`src/rtl/motoro3_step_sequencer.sv`:
```
`default_nettype none
// ---------------------------------------------------------------------------
// motoro3_step_sequencer : 12-step commutation sequencer with per-step length latch
// Revision 1.0
// ---------------------------------------------------------------------------
module motoro3_step_sequencer #(
  parameter int CNT_W   = 25,
  parameter int MIN_LEN = 8
) (
  input  logic             clk,
  input  logic             rst,
  input  logic             start,
  input  logic             stop,
  input  logic             fault,
  input  logic             dir,
  input  logic [CNT_W-1:0] m3r_stepLen,
  output logic [3:0]       sgStep,
  output logic [CNT_W-1:0] m3cnt,
  output logic             m3cntFirst2,
  output logic             m3cntFirst1,
  output logic             m3cntLast2,
  output logic             m3cntLast1,
  output logic             pwmActive1,
  output logic             pwmLastStep1,
  output logic             cycleDone,
  output logic             busy
);

  typedef enum logic [1:0] {
    S_IDLE  = 2'd0,
    S_ARM   = 2'd1,
    S_RUN   = 2'd2,
    S_DRAIN = 2'd3
  } state_t;

  localparam logic [CNT_W-1:0] MIN_L = CNT_W'(MIN_LEN);
  localparam logic [CNT_W-1:0] ONE   = CNT_W'(1);
  localparam logic [CNT_W-1:0] TWO   = CNT_W'(2);

  state_t           state, state_n;
  logic [3:0]       step_n, step_adv;
  logic [CNT_W-1:0] cnt_n, len, len_n, len_req;
  logic             dir_q, dir_n;
  logic             stop_pend, pend_n;
  logic             active_n;

  function automatic logic [3:0] closing_step(input logic d);
    return d ? 4'd0 : 4'd11;
  endfunction

  assign len_req  = (m3r_stepLen < MIN_L) ? MIN_L : m3r_stepLen;
  assign step_adv = dir ? ((sgStep == 4'd0)  ? 4'd11 : sgStep - 4'd1)
                        : ((sgStep == 4'd11) ? 4'd0  : sgStep + 4'd1);

  always_comb begin
    state_n = state;
    step_n  = sgStep;
    cnt_n   = m3cnt;
    len_n   = len;
    dir_n   = dir_q;
    pend_n  = stop_pend;
    case (state)
      S_IDLE: begin
        if (start && !fault) state_n = S_ARM;
      end
      S_ARM: begin
        len_n   = len_req;
        dir_n   = dir;
        step_n  = dir ? 4'd11 : 4'd0;
        cnt_n   = len_req - ONE;
        state_n = S_RUN;
      end
      S_RUN, S_DRAIN: begin
        if (state == S_RUN && stop) pend_n = 1'b1;
        if (m3cnt == '0) begin
          if (state == S_DRAIN) begin
            state_n = S_IDLE;
            step_n  = 4'd0;
            pend_n  = 1'b0;
          end else begin
            dir_n  = dir;
            step_n = step_adv;
            len_n  = len_req;
            cnt_n  = len_req - ONE;
            if (pend_n && step_adv == closing_step(dir)) state_n = S_DRAIN;
          end
        end else begin
          cnt_n = m3cnt - ONE;
          // stop landing inside the closing step drains the remainder of that step
          if (state == S_RUN && pend_n && sgStep == closing_step(dir_q)) state_n = S_DRAIN;
        end
      end
      default: state_n = S_IDLE;
    endcase
    if (fault && state != S_IDLE) begin
      state_n = S_IDLE;
      step_n  = 4'd0;
      cnt_n   = '0;
      pend_n  = 1'b0;
    end
  end

  assign active_n = (state_n == S_RUN) || (state_n == S_DRAIN);

  always_ff @(posedge clk) begin
    if (rst) begin
      state        <= S_IDLE;
      sgStep       <= 4'd0;
      m3cnt        <= '0;
      len          <= MIN_L;
      dir_q        <= 1'b0;
      stop_pend    <= 1'b0;
      m3cntFirst2  <= 1'b0;
      m3cntFirst1  <= 1'b0;
      m3cntLast2   <= 1'b0;
      m3cntLast1   <= 1'b0;
      pwmActive1   <= 1'b0;
      pwmLastStep1 <= 1'b0;
      cycleDone    <= 1'b0;
      busy         <= 1'b0;
    end else begin
      state        <= state_n;
      sgStep       <= step_n;
      m3cnt        <= cnt_n;
      len          <= len_n;
      dir_q        <= dir_n;
      stop_pend    <= pend_n;
      m3cntFirst2  <= active_n && (cnt_n == len_n - ONE);
      m3cntFirst1  <= active_n && (cnt_n == len_n - TWO);
      m3cntLast2   <= active_n && (cnt_n == ONE);
      m3cntLast1   <= active_n && (cnt_n == '0);
      pwmActive1   <= active_n;
      pwmLastStep1 <= (state_n == S_DRAIN);
      cycleDone    <= active_n && (cnt_n == '0) && (step_n == closing_step(dir_n));
      busy         <= (state_n != S_IDLE);
    end
  end

endmodule
`default_nettype wire

```
`config.mk`:
```
export PLATFORM = asap7
export DESIGN_NAME = motoro3_step_sequencer
export DESIGN_NICKNAME = d
export VERILOG_FILES = /design/src/rtl/motoro3_step_sequencer.sv
export SDC_FILE = /design/constraint.sdc
export NUM_CORES = 1
export LEC_CHECK = 0
export BUFFER_PORTS_ARGS = -buffer_cell BUFx2_ASAP7_75t_R
export CORE_MARGIN = 2
export CORE_UTILIZATION = 54
export CORNER = BC
export DETAILED_ROUTE_END_ITERATION = 10
export GPL_TIMING_DRIVEN = 0
export PLACE_DENSITY = 0.74
export SYNTH_ARGS = -nofsm -noshare
export SYNTH_HDL_FRONTEND = slang
export SYNTH_SLANG_ARGS = --single-unit
```
`constraint.sdc`:
```
# times in ps, capacitances in fF
create_clock -name clk -period 560 [get_ports clk]
set_clock_uncertainty 5 [all_clocks]
set_input_delay 56 -clock clk [delete_from_list [all_inputs] [get_ports clk]]
set_output_delay 56 -clock clk [all_outputs]
set_load 10 [all_outputs]
```
==> reports/metrics.cfg, run 1 <==
[status]
outcome=finished, final reports clean

[grt]
grt_first_pass_wirelength_um=4030
grt_max_degree=13
grt_usage_pct=10.5
grt_pass1_vias=7246
grt_overflow=0

[drt]
wl_per_cell_um=2.64
vias=8348
drc=0
ant_nets=0
drtIter0Drc=150
drt_first_pass_iters=4
viasPerCell=8.11
routed_wl_um=2710

[synthesis]
ys_seq_area_share_pct=19.2
synthCells=857
synth_fp_nets=888
synthArstFlopShare_pct=0
synth_area_um2=98.7
synth_common_cells=NOR2x1, INVx1, DFFHQNx1
ys.flop_type=DFFHQNx1
synthTopCellsByArea=DFFHQNx1, XNOR2x2, NOR2x1
yosysTopAreaCell=DFFHQNx1
synth_cell_types=43
ys_ff_latch=65
synth_area_per_cell_um2=0.115
yosysMostFrequentCell=NOR2x1
yosysTopAreaCellShare_pct=19.2
synth_warnings=1

[cells_and_area]
drive_gt1_share_pct=38.1
reg_top3=len x25, m3cnt x25, sgStep x4
fill_cells=1069
design_area_um2=108
nets=957
antennaDiodeCount=0
area_growth_pct=9.28
stdcell_count=1029

[critical_path]
crit_cells=13
crit_buf_inv=3
r2r_slack_ps=133
worstPathRequired_ps=595
critPathKind=flop to flop
reg2regPathDepth=13
path_max_fanout=10
end_kind=flop
crit_path_max_incr_delay_ps=53
crit_family=simple AND/OR/NAND/NOR gates
r2r_start=m3cnt[1]$_SDFF_PP0_
r2r_end=m3cntFirst1$_SDFF_PP0_
crit_top_cell=AND5x2
cp_slowest_cell=DFFHQNx1
critPathArrivalTime_ps=463
start_kind=flop
worstPathCellList=AND5x2 > AND5x2 > AO21x2 > BUFx6f > BUFx3 > NAND2x1 > OAI22x1 > XNOR2x2 > INVx1 > AO21x1 > AND5x1 > AND5x1 > AND5x2

[placed_design]
dp.cells=1013
placed_area_um2=106
dp_hpwl_um=2180
port_buffers=58
routabilityCongestion=0.622

[worst_hold_path]
hold_path_depth=3
worstHoldPathType=primary input to flop
min_from=start
hold_path_end=state[0]$_SDFF_PP0_

[pwr]
power.leakage_nw=76.1
vdd_ir_drop_max_v=0.00214
powerDensity_nw_per_um2=6110

[clock_tree]
ctsResizeCount=0
insertion_delay_ps=49
cts_setup_buffers=0
tritoncts=done
cts_root_buffer=BUFx4
cts_buffer_depth=2
cts_hold_repair.buffers=0
cts.htree.levels=3
clock_sinks=65
path_clk_slew_ps=18
cts_buffers=9

[floorplan]
io_pins=68
die_w_um=17.5
initial_core_util_pct=55.5
die-area_um2=307
die_h_um=17.5
rows=49
core_um2=178

[timing]
max_freq_ghz=2.34
drv_slew=0
slew_headroom_pct=78.8
fin_crit_sh_pct=76.3
hold_viol_final=0
worst_pin_slew_ps=67.8
finalSetupTns_ps=0
rsz0062_at_grt=no
layout_min_cycle_time_ps=427
setup_violations=0

[run]
maxCapViolCount=0

stage by stage:
stage | power, mW | setup slack [ps] | util [%] | hold slack, ps
CTS | 0.656 | 138 | 60.6 | 26.8
global placement | 0.504 | 138 | 59.5 | 41.5
finish | 0.659 | 133 | 60.6 | 28.8
floorplan | 0.462 | 166 | - | 40.6
global route | 0.673 | 125 | 60.6 | 26.2
detailed placement | 0.505 | 136 | 59.5 | 42.1
report_power, final:
| group | internal, mW | switching (mW) | total, mW |
|---|---|---|---|
| registers | 0.186 | 0.00776 | 0.193 |
| logic | 0.140 | 0.168 | 0.308 |
| clock network | 0.0831 | 0.0747 | 0.158 |
worst max path at each step:
| stage | to | from | slack [ps] |
|---|---|---|---|
| finish | m3cntFirst1$_SDFF_PP0_ | m3cnt[1]$_SDFF_PP0_ | 133 |
| global route | m3cntFirst1$_SDFF_PP0_ | m3cnt[1]$_SDFF_PP0_ | 125 |
| CTS | m3cntFirst1$_SDFF_PP0_ | m3cnt[1]$_SDFF_PP0_ | 138 |
| detailed placement | m3cntFirst1$_SDFF_PP0_ | m3cnt[1]$_SDFF_PP0_ | 136 |
| global placement | m3cntFirst1$_SDFF_PP0_ | m3cnt[1]$_SDFF_PP0_ | 138 |
| floorplan | m3cntFirst1$_SDFF_PP0_ | m3r_stepLen[5] | 166 |
per-layer routing:
metal	routed length, µm	global-route usage [%]	vias to the layer above
M5	46	1.81	2
M7	0	0	-
M2	997	24.9	4502
M6	1	0	0
M4	393	3.53	55
M3	1280	20.7	650
M1	-	-	3139
cell usage in the layout, fill, tap and decap left out, types with 2 or more instances in the layout:
cell        n
AO32x1      4
BUFx2     102
AND5x1      8
AOI21x1    20
AO221x1     4
NAND3x1     7
AO211x2     4
NOR2x1     73
AOI211x1   15
AND4x2      2
OR4x1      19
AO21x1     61
AND2x2     61
INVx3       2
AND3x1     41
AND5x2      4
AO22x1      3
NAND2x1    64
OR2x2      15
AND4x1     28
DFFHQNx1   65
OR5x1      12
INVx1      70
BUFx4f      2
BUFx3       6
XOR2x2     23
AOI22x1     3
OR3x1      46
XNOR2x2    43
OAI21x1    21
BUFx6f      3
OA21x2     49
NOR3x1      5
OA221x2     2
OA211x2    18
OAI22x1     5
BUFx4       9
area by class of cell:
type	instances	area (µm²)	area share [%]
timing repair buffer	58	4.23	3.92
sequential	65	19.0	17.6
inverter	70	3.06	2.84
clock inverter	4	0.365	0.338
clock buffer	12	1.71	1.58
tap	98	2.86	2.65
buffer	54	4.29	3.97
multi-input combinational	668	72.4	67.1
tightest hold or removal path, stage by stage:
cell	delay (ps)
BUFx2	11
AND4x1	12
OR2x2	16
kinds of logic (layout without fill, tap and decap cells):
group                  Yosys count  in the layout  synth area share, %
AND/OR/NAND/NOR                388            388                 37.7
AO/OA/AOI/OAI                  212            212                 24.6
XOR/XNOR                        68             68                 11.1
buffers and inverters          124            198                 7.44
flip-flops                      65             65                 19.2
Note: power is estimated with default switching activity, not from simulation.
==> run 2: changes to the inputs <==
- ABC_AREA: unset -> 1
- PLACE_DENSITY: 0.74 -> 0.77
- clock period: 560 -> 370 ps (I/O delays scaled with it)
==> run 2 against run 1 <==
The run now ends with negative setup slack unresolved. Final cell count up 28%. Power up 76%. Clock-buffer cell count down 3.
==> reports/metrics.cfg, run 2 <==
[status]
outcome=complete, but fails checks
violations=negative setup slack

[drt]
vias=9078  ; +8.7%
drtIter0Drc=110  ; -27%
viasPerCell=6.91  ; -15%
drt_first_pass_iters=4  ; unchanged
wl_per_cell_um=2.18  ; -18%
drc=0  ; unchanged
routed_wl_um=2860  ; +5.3%
ant_nets=0  ; unchanged

[clock_tree]
cts_buffers=9  ; unchanged
clock_sinks=65  ; unchanged
cts_buffer_depth=2  ; unchanged
insertion_delay_ps=50  ; about the same
cts.htree.levels=3  ; unchanged
path_clk_slew_ps=22  ; +4 ps
tritoncts=done
cts_root_buffer=BUFx4

[synthesis]
synthCells=1026  ; +20%
synth_warnings=1  ; unchanged
synth_fp_nets=1057  ; +19%
ys.flop_type=DFFHQNx1
yosysMostFrequentCell=NOR2x1
synth_area_um2=110  ; +11%
synthArstFlopShare_pct=0  ; unchanged
ys_ff_latch=65  ; unchanged
yosysTopAreaCellShare_pct=17.3  ; -1.9 points
yosysTopAreaCell=DFFHQNx1
synthTopCellsByArea=DFFHQNx1, NOR2x1, NAND2x1
synth_cell_types=39  ; -9.3%
ys_seq_area_share_pct=17.3  ; -1.9 points
synth_common_cells=NOR2x1, INVx1, NAND2x1
synth_area_per_cell_um2=0.107  ; -7.0%

[timing]
slew_headroom_pct=75.4  ; -3.4 points
worst_slack_ps=-21.2  ; -154 ps
worst_pin_slew_ps=78.8  ; +11.0 ps
setup_violations=3  ; +3
max_freq_ghz=2.56  ; +9.2%
rsz0062_at_grt=yes
layout_min_cycle_time_ps=391  ; -36.1 ps
drv_slew=0  ; unchanged
hold-worst-slack_ps=4.05  ; -24.7 ps
finalSetupTns_ps=-40.7  ; -40.7 ps
hold_viol_final=0  ; unchanged
fin_crit_sh_pct=106  ; +29 points

[pwr]
p_sw_share_pct=45.3  ; +7.3 points
p_comb_share_pct=58.3  ; +12 points
p_int_mw=0.636  ; +56%
power.switching_mw=0.526  ; +110%
power.leakage_nw=96.3  ; +26%
clkPwrFrac_pct=16.7  ; -7.2 points
total_power_mw=1.16  ; +76%
vdd_ir_drop_max_v=0.00258  ; +20%
powerDensity_nw_per_um2=8850  ; +45%
pwr-share-seq_pct=25.0  ; -4.3 points

[floorplan]
rows=52  ; +6.1%
initial_core_util_pct=55.1  ; -0.40 points
die-area_um2=334  ; +8.7%
io_pins=68  ; unchanged
die_h_um=18.3  ; +4.2%
core_um2=199  ; +12%
die_w_um=18.3  ; +4.2%

[critical_path]
worstPathCellList=NAND2x1 > NOR2x2 > NAND2x2 > NOR2x2 > NAND2x2 > OAI21x1 > BUFx6f > BUFx12f > NAND2x2 > OAI21x1 > NAND2x2 > NOR2x2 > NAND2x2 > NOR2x2 > NAND2x1 > XOR2x2 > XOR2x2 > OAI21x1 > NOR2x1 > NAND2x1 > NOR2x2
crit_buf_inv=2  ; -1
crit_path_max_incr_delay_ps=44  ; -9 ps
end_kind=flop
critPathKind=flop to flop
worstPathRequired_ps=406  ; -189 ps
start_kind=flop
path_max_fanout=6  ; -4
critPathArrivalTime_ps=427  ; -35 ps
crit_family=simple AND/OR/NAND/NOR gates
cp_slowest_cell=DFFHQNx1

[cells_and_area]
stdcell_count=1313  ; +28%
area_growth_pct=19.6
mostFrequentLayoutCells=NOR2x1, INVx1, NAND2x1
antennaDiodeCount=0  ; unchanged
layout_commonest_cell=NOR2x1
drive_gt1_share_pct=34.7  ; -3.5 points
design_area_um2=131  ; +22%
final_core_util_pct=65.9  ; +5.3 points
reg_top3=len x25, m3cnt x25, sgStep x4
nets=1235  ; +29%

[grt]
grt_overflow=0  ; unchanged
grt_usage_pct=10.0  ; -0.52 points
grt_max_degree=14  ; +1
grt_first_pass_wirelength_um=4290  ; +6.4%
grt_pass1_vias=8175  ; +13%

[run]
maxCapViolCount=0  ; unchanged

[placed_design]
place_ws_ps=-63.8  ; -199 ps
routabilityCongestion=0.611  ; -1.7%
placed_area_um2=118  ; +11%
port_buffers=65  ; +12%
dp.cells=1195  ; +18%
dp_hpwl_um=2220  ; +2.1%

[worst_hold_path]
worstHoldPathType=primary input to flop

-- run 2: changes by cell type in the layout (fill, tap and decap cells not counted), sizes merged, moves of 18 or more --
cell,delta
NOR2,+130
BUF,+78
INV,+105
XOR2,+22
AND4,-24
NAND2,+86
OAI21,+36
AOI21,+32
AO21,-18
OA21,-26
XNOR2,-39
OR3,-44
NAND3,+23
-- run 2: area by class of cell --
type	count	area [µm²]
plain buffers	25	2.58
clock buffers	9	0.919
flip-flops and latches	65	19.0
well taps	104	3.03
inverters	173	7.80
multi-input cells	762	82.8
fillers	1054	68.0
clock inverters	7	0.860
repair buffers	168	14.4
-- run 2: cells by family after synthesis --
group / share of synthesized area, %
AND/OR/NAND/NOR: 45.6
AO/OA/AOI/OAI: 20.4
flip-flops: 17.3
buffers and inverters: 9.17
XOR/XNOR: 7.50
-- run 2: timing repair --
action | CTS | global route
resized for setup | 36 | 9
endpoints found under the setup margin | 5 | 5
gates cloned | 2 | 0
pin swaps | 45 | 27
setup buffers | 77 | 24
hold buffers | 0 | 0
-- run 2: metal layers --
layer	wire length [µm]	GRT usage [%]	up-vias
M7	0	0	-
M6	0	0	0
M5	110	3.16	0
M4	306	2.38	76
M3	1450	21.3	602
M2	990	21.4	4822
M1	-	-	3578
-- run 2: worst paths after layout --
check	startpoint	endpoint	slack, ps	depth (start not counted)
setup / recovery	m3cnt[16]$_SDFF_PP0_	m3cntFirst1$_SDFF_PP0_	-21	21
setup reg to reg	m3cnt[16]$_SDFF_PP0_	m3cntFirst1$_SDFF_PP0_	-21	21
hold reg to reg	len[21]$_SDFF_PP0_	len[21]$_SDFF_PP0_	45	2
hold / removal	fault	busy$_SDFF_PP0_	4	3
-- run 2: tightest hold or removal path: cells and delay by family --
kind | cells | cell delay (ps)
compound gates | 2 | 23
buf+inv | 1 | 12
-- run 2: power by group through the flow --
stage,sequential (mW),combinational [mW],clock (mW)
finish,0.291,0.678,0.194
global route,0.291,0.698,0.203
CTS,0.291,0.650,0.193
detailed placement,0.303,0.575,0
global placement,0.303,0.572,0
floorplan,0.302,0.507,0
==> run 3: changes to the inputs <==
- GPL_ROUTABILITY_DRIVEN: unset -> 1
- HOLD_SLACK_MARGIN: unset -> 6.0
==> run 3 against run 2 <==
The flow still finishes with violations (negative setup slack). Wire length down 0.32%. Non-clock buffer count rose by 2. Final cell count up 0.15%. First-iteration DRC count grew 15%. Power is essentially flat. Hold slack better by 4.5 ps. Core utilization is 0.073 points higher. Critical path depth is the same. Design area grew 0.11%. Die area did not move. Highest routed layer unchanged.
==> reports/metrics.cfg, run 3 (same netlist as run 2, synthesis figures left out) <==
[clock_tree]
clock_sinks=65  ; unchanged
cts_root_buffer=BUFx4
tritoncts=done
cts.htree.levels=3  ; unchanged
cts_buffer_depth=2  ; unchanged
insertion_delay_ps=50  ; about the same
path_clk_slew_ps=21  ; about the same
cts_buffers=9  ; unchanged

[worst_hold_path]
hold_path_depth=4  ; +1
min_from=start
hold_path_end=busy$_SDFF_PP0_
worstHoldPathType=primary input to flop

[critical_path]
reg2regPathDepth=21  ; unchanged
r2r_start=m3cnt[16]$_SDFF_PP0_
worstPathRequired_ps=406  ; about the same
worstPathCellList=NAND2x1 > NOR2x2 > NAND2x2 > NOR2x2 > NAND2x2 > OAI21x1 > BUFx6f > BUFx12f > NAND2x2 > OAI21x1 > NAND2x2 > NOR2x2 > NAND2x2 > NOR2x2 > NAND2x1 > XOR2x2 > XOR2x2 > OAI21x1 > NOR2x1 > NAND2x1 > NOR2x2
critPathArrivalTime_ps=426  ; about the same
critPathKind=flop to flop
r2r_slack_ps=-20  ; about the same
path_max_fanout=6  ; unchanged
end_kind=flop
r2r_end=m3cntFirst1$_SDFF_PP0_
crit_path_max_incr_delay_ps=44  ; about the same
start_kind=flop
cp_slowest_cell=DFFHQNx1

[drt]
ant_nets=0  ; unchanged
route.top_layer_used=M5
wl_m2_um=988  ; -0.20%
drc=0  ; unchanged
routed_wl_um=2850  ; -0.32%
drtIter0Drc=126  ; +15%
wl_per_cell_um=2.17  ; -0.47%
viasPerCell=6.90  ; -0.13%
wl_m4_um=301  ; -1.6%
vias=9080  ; +0.022%
dr_wl_m3_um=1450  ; -0.34%
drt_first_pass_iters=4  ; unchanged

[placed_design]
placed_area_um2=118  ; unchanged
dp_hpwl_um=2220  ; unchanged
routabilityCongestion=0.611  ; unchanged
port_buffers=65  ; unchanged

[floorplan]
die_w_um=18.3  ; unchanged
initial_core_util_pct=55.1  ; unchanged
core_um2=199  ; unchanged
io_pins=68  ; unchanged
die-area_um2=334  ; unchanged
die_h_um=18.3  ; unchanged
rows=52  ; unchanged

[cells_and_area]
reg_top3=len x25, m3cnt x25, sgStep x4
drive_gt1_share_pct=34.8  ; +0.11 points
design_area_um2=132  ; +0.11%
antennaDiodeCount=0  ; unchanged
layout_commonest_cell=NOR2x1
area_growth_pct=19.8
nets=1237  ; +0.16%
mostFrequentLayoutCells=NOR2x1, INVx1, NAND2x1

[status]
outcome=complete, but fails checks
violations=negative setup slack

[timing]
rsz0062_at_grt=yes
slew_headroom_pct=75.2  ; -0.13 points
layout_min_cycle_time_ps=390  ; -0.942 ps
worst_pin_slew_ps=79.2  ; +0.421 ps
fin_crit_sh_pct=105  ; -0.25 points
setup_violations=2  ; -1
finalSetupTns_ps=-38.5  ; +2.17 ps
drv_slew=0  ; unchanged
worst_slack_ps=-20.2  ; +0.942 ps
hold_viol_final=0  ; unchanged
max_freq_ghz=2.56  ; +0.24%

[grt]
grt_max_degree=14  ; unchanged
grt_usage_pct=10.0  ; +0.012 points
grt_first_pass_wirelength_um=4290  ; +0.14%
grt_pass1_vias=8186  ; +0.13%
grt_overflow=0  ; unchanged

[pwr]
vdd_ir_drop_max_v=0.00258  ; about the same
power.leakage_nw=96.4  ; about the same
powerDensity_nw_per_um2=8840  ; -0.12%

[run]
maxCapViolCount=0  ; unchanged

==> run 3: stage by stage <==
stage | setup slack [ps] | util (%) | power, mW | cells | hold WS (ps)
after detailed placement | -63.8 | 59.1 | 0.878 | 1195 | 44.6
after floorplan | -22.1 | - | 0.808 | 1026 | 41.6
final | -20.2 | 66.0 | 1.16 | 1315 | 8.50
after CTS | -11.5 | 64.7 | 1.13 | 1291 | 7.53
after global routing | -29.3 | 66.0 | 1.19 | 1315 | 6.31
after global placement | -61.8 | 59.1 | 0.875 | 1195 | 43.4
==> run 3: how the worst max path moves through the flow <==
stage                                     from                      to  slack, ps  cells after the start
after floorplan            m3cnt[0]$_SDFF_PP0_  m3cntFirst1$_SDFF_PP0_        -22                     21
after global placement    m3cnt[18]$_SDFF_PP0_  m3cntFirst2$_SDFF_PP0_        -62                     20
after detailed placement  m3cnt[18]$_SDFF_PP0_  m3cntFirst2$_SDFF_PP0_        -64                     20
after CTS                 m3cnt[22]$_SDFF_PP0_  m3cntFirst1$_SDFF_PP0_        -12                     21
after global routing      m3cnt[16]$_SDFF_PP0_  m3cntFirst2$_SDFF_PP0_        -29                     23
final                     m3cnt[16]$_SDFF_PP0_  m3cntFirst1$_SDFF_PP0_        -20                     21
==> run 3: routing by layer <==
| layer | GRT usage (%) | up-vias |
|---|---|---|
| M1 | - | 3583 |
| M2 | 21.5 | 4815 |
| M3 | 21.4 | 598 |
| M4 | 2.35 | 84 |
| M5 | 3.14 | 0 |
| M6 | 0 | 0 |
| M7 | 0 | - |
==> run 3: cell type report <==
type,count,area [µm²]
plain buffers,25,2.58
clock buffers,9,0.919
fillers,1054,67.9
flip-flops and latches,65,19.0
clock inverters,7,0.860
multi-input cells,762,82.8
repair buffers,170,14.5
inverters,173,7.80
well taps,104,3.03
==> run 3: where the power goes <==
group / leakage (nW) / switching (mW) / internal (mW)
Combinational: 84.5 / 0.397 / 0.282
Clock: 1.19 / 0.121 / 0.0719
Sequential: 10.7 / 0.00795 / 0.283
==> run 3: critical path: cells and delay by family, from the launching register on <==
kind / cells / cell delay [ps]
buffers and inverters: 2 / 38
xor gates and xnor gates: 2 / 50
and+or+nand+nor: 14 / 194
DFF: 1 / 44
AOI/OAI and AO/OA: 3 / 39
==> run 3: what timing repair did <==
item / 4_1_cts / 5_1_grt
setup buffers: 77 / 24
endpoints found under the setup margin: 5 / 5
pin swaps: 45 / 27
resized for setup: 36 / 9
gates cloned: 2 / 0
endpoints found under the hold margin: 2 / 0
hold buffers: 2 / 0
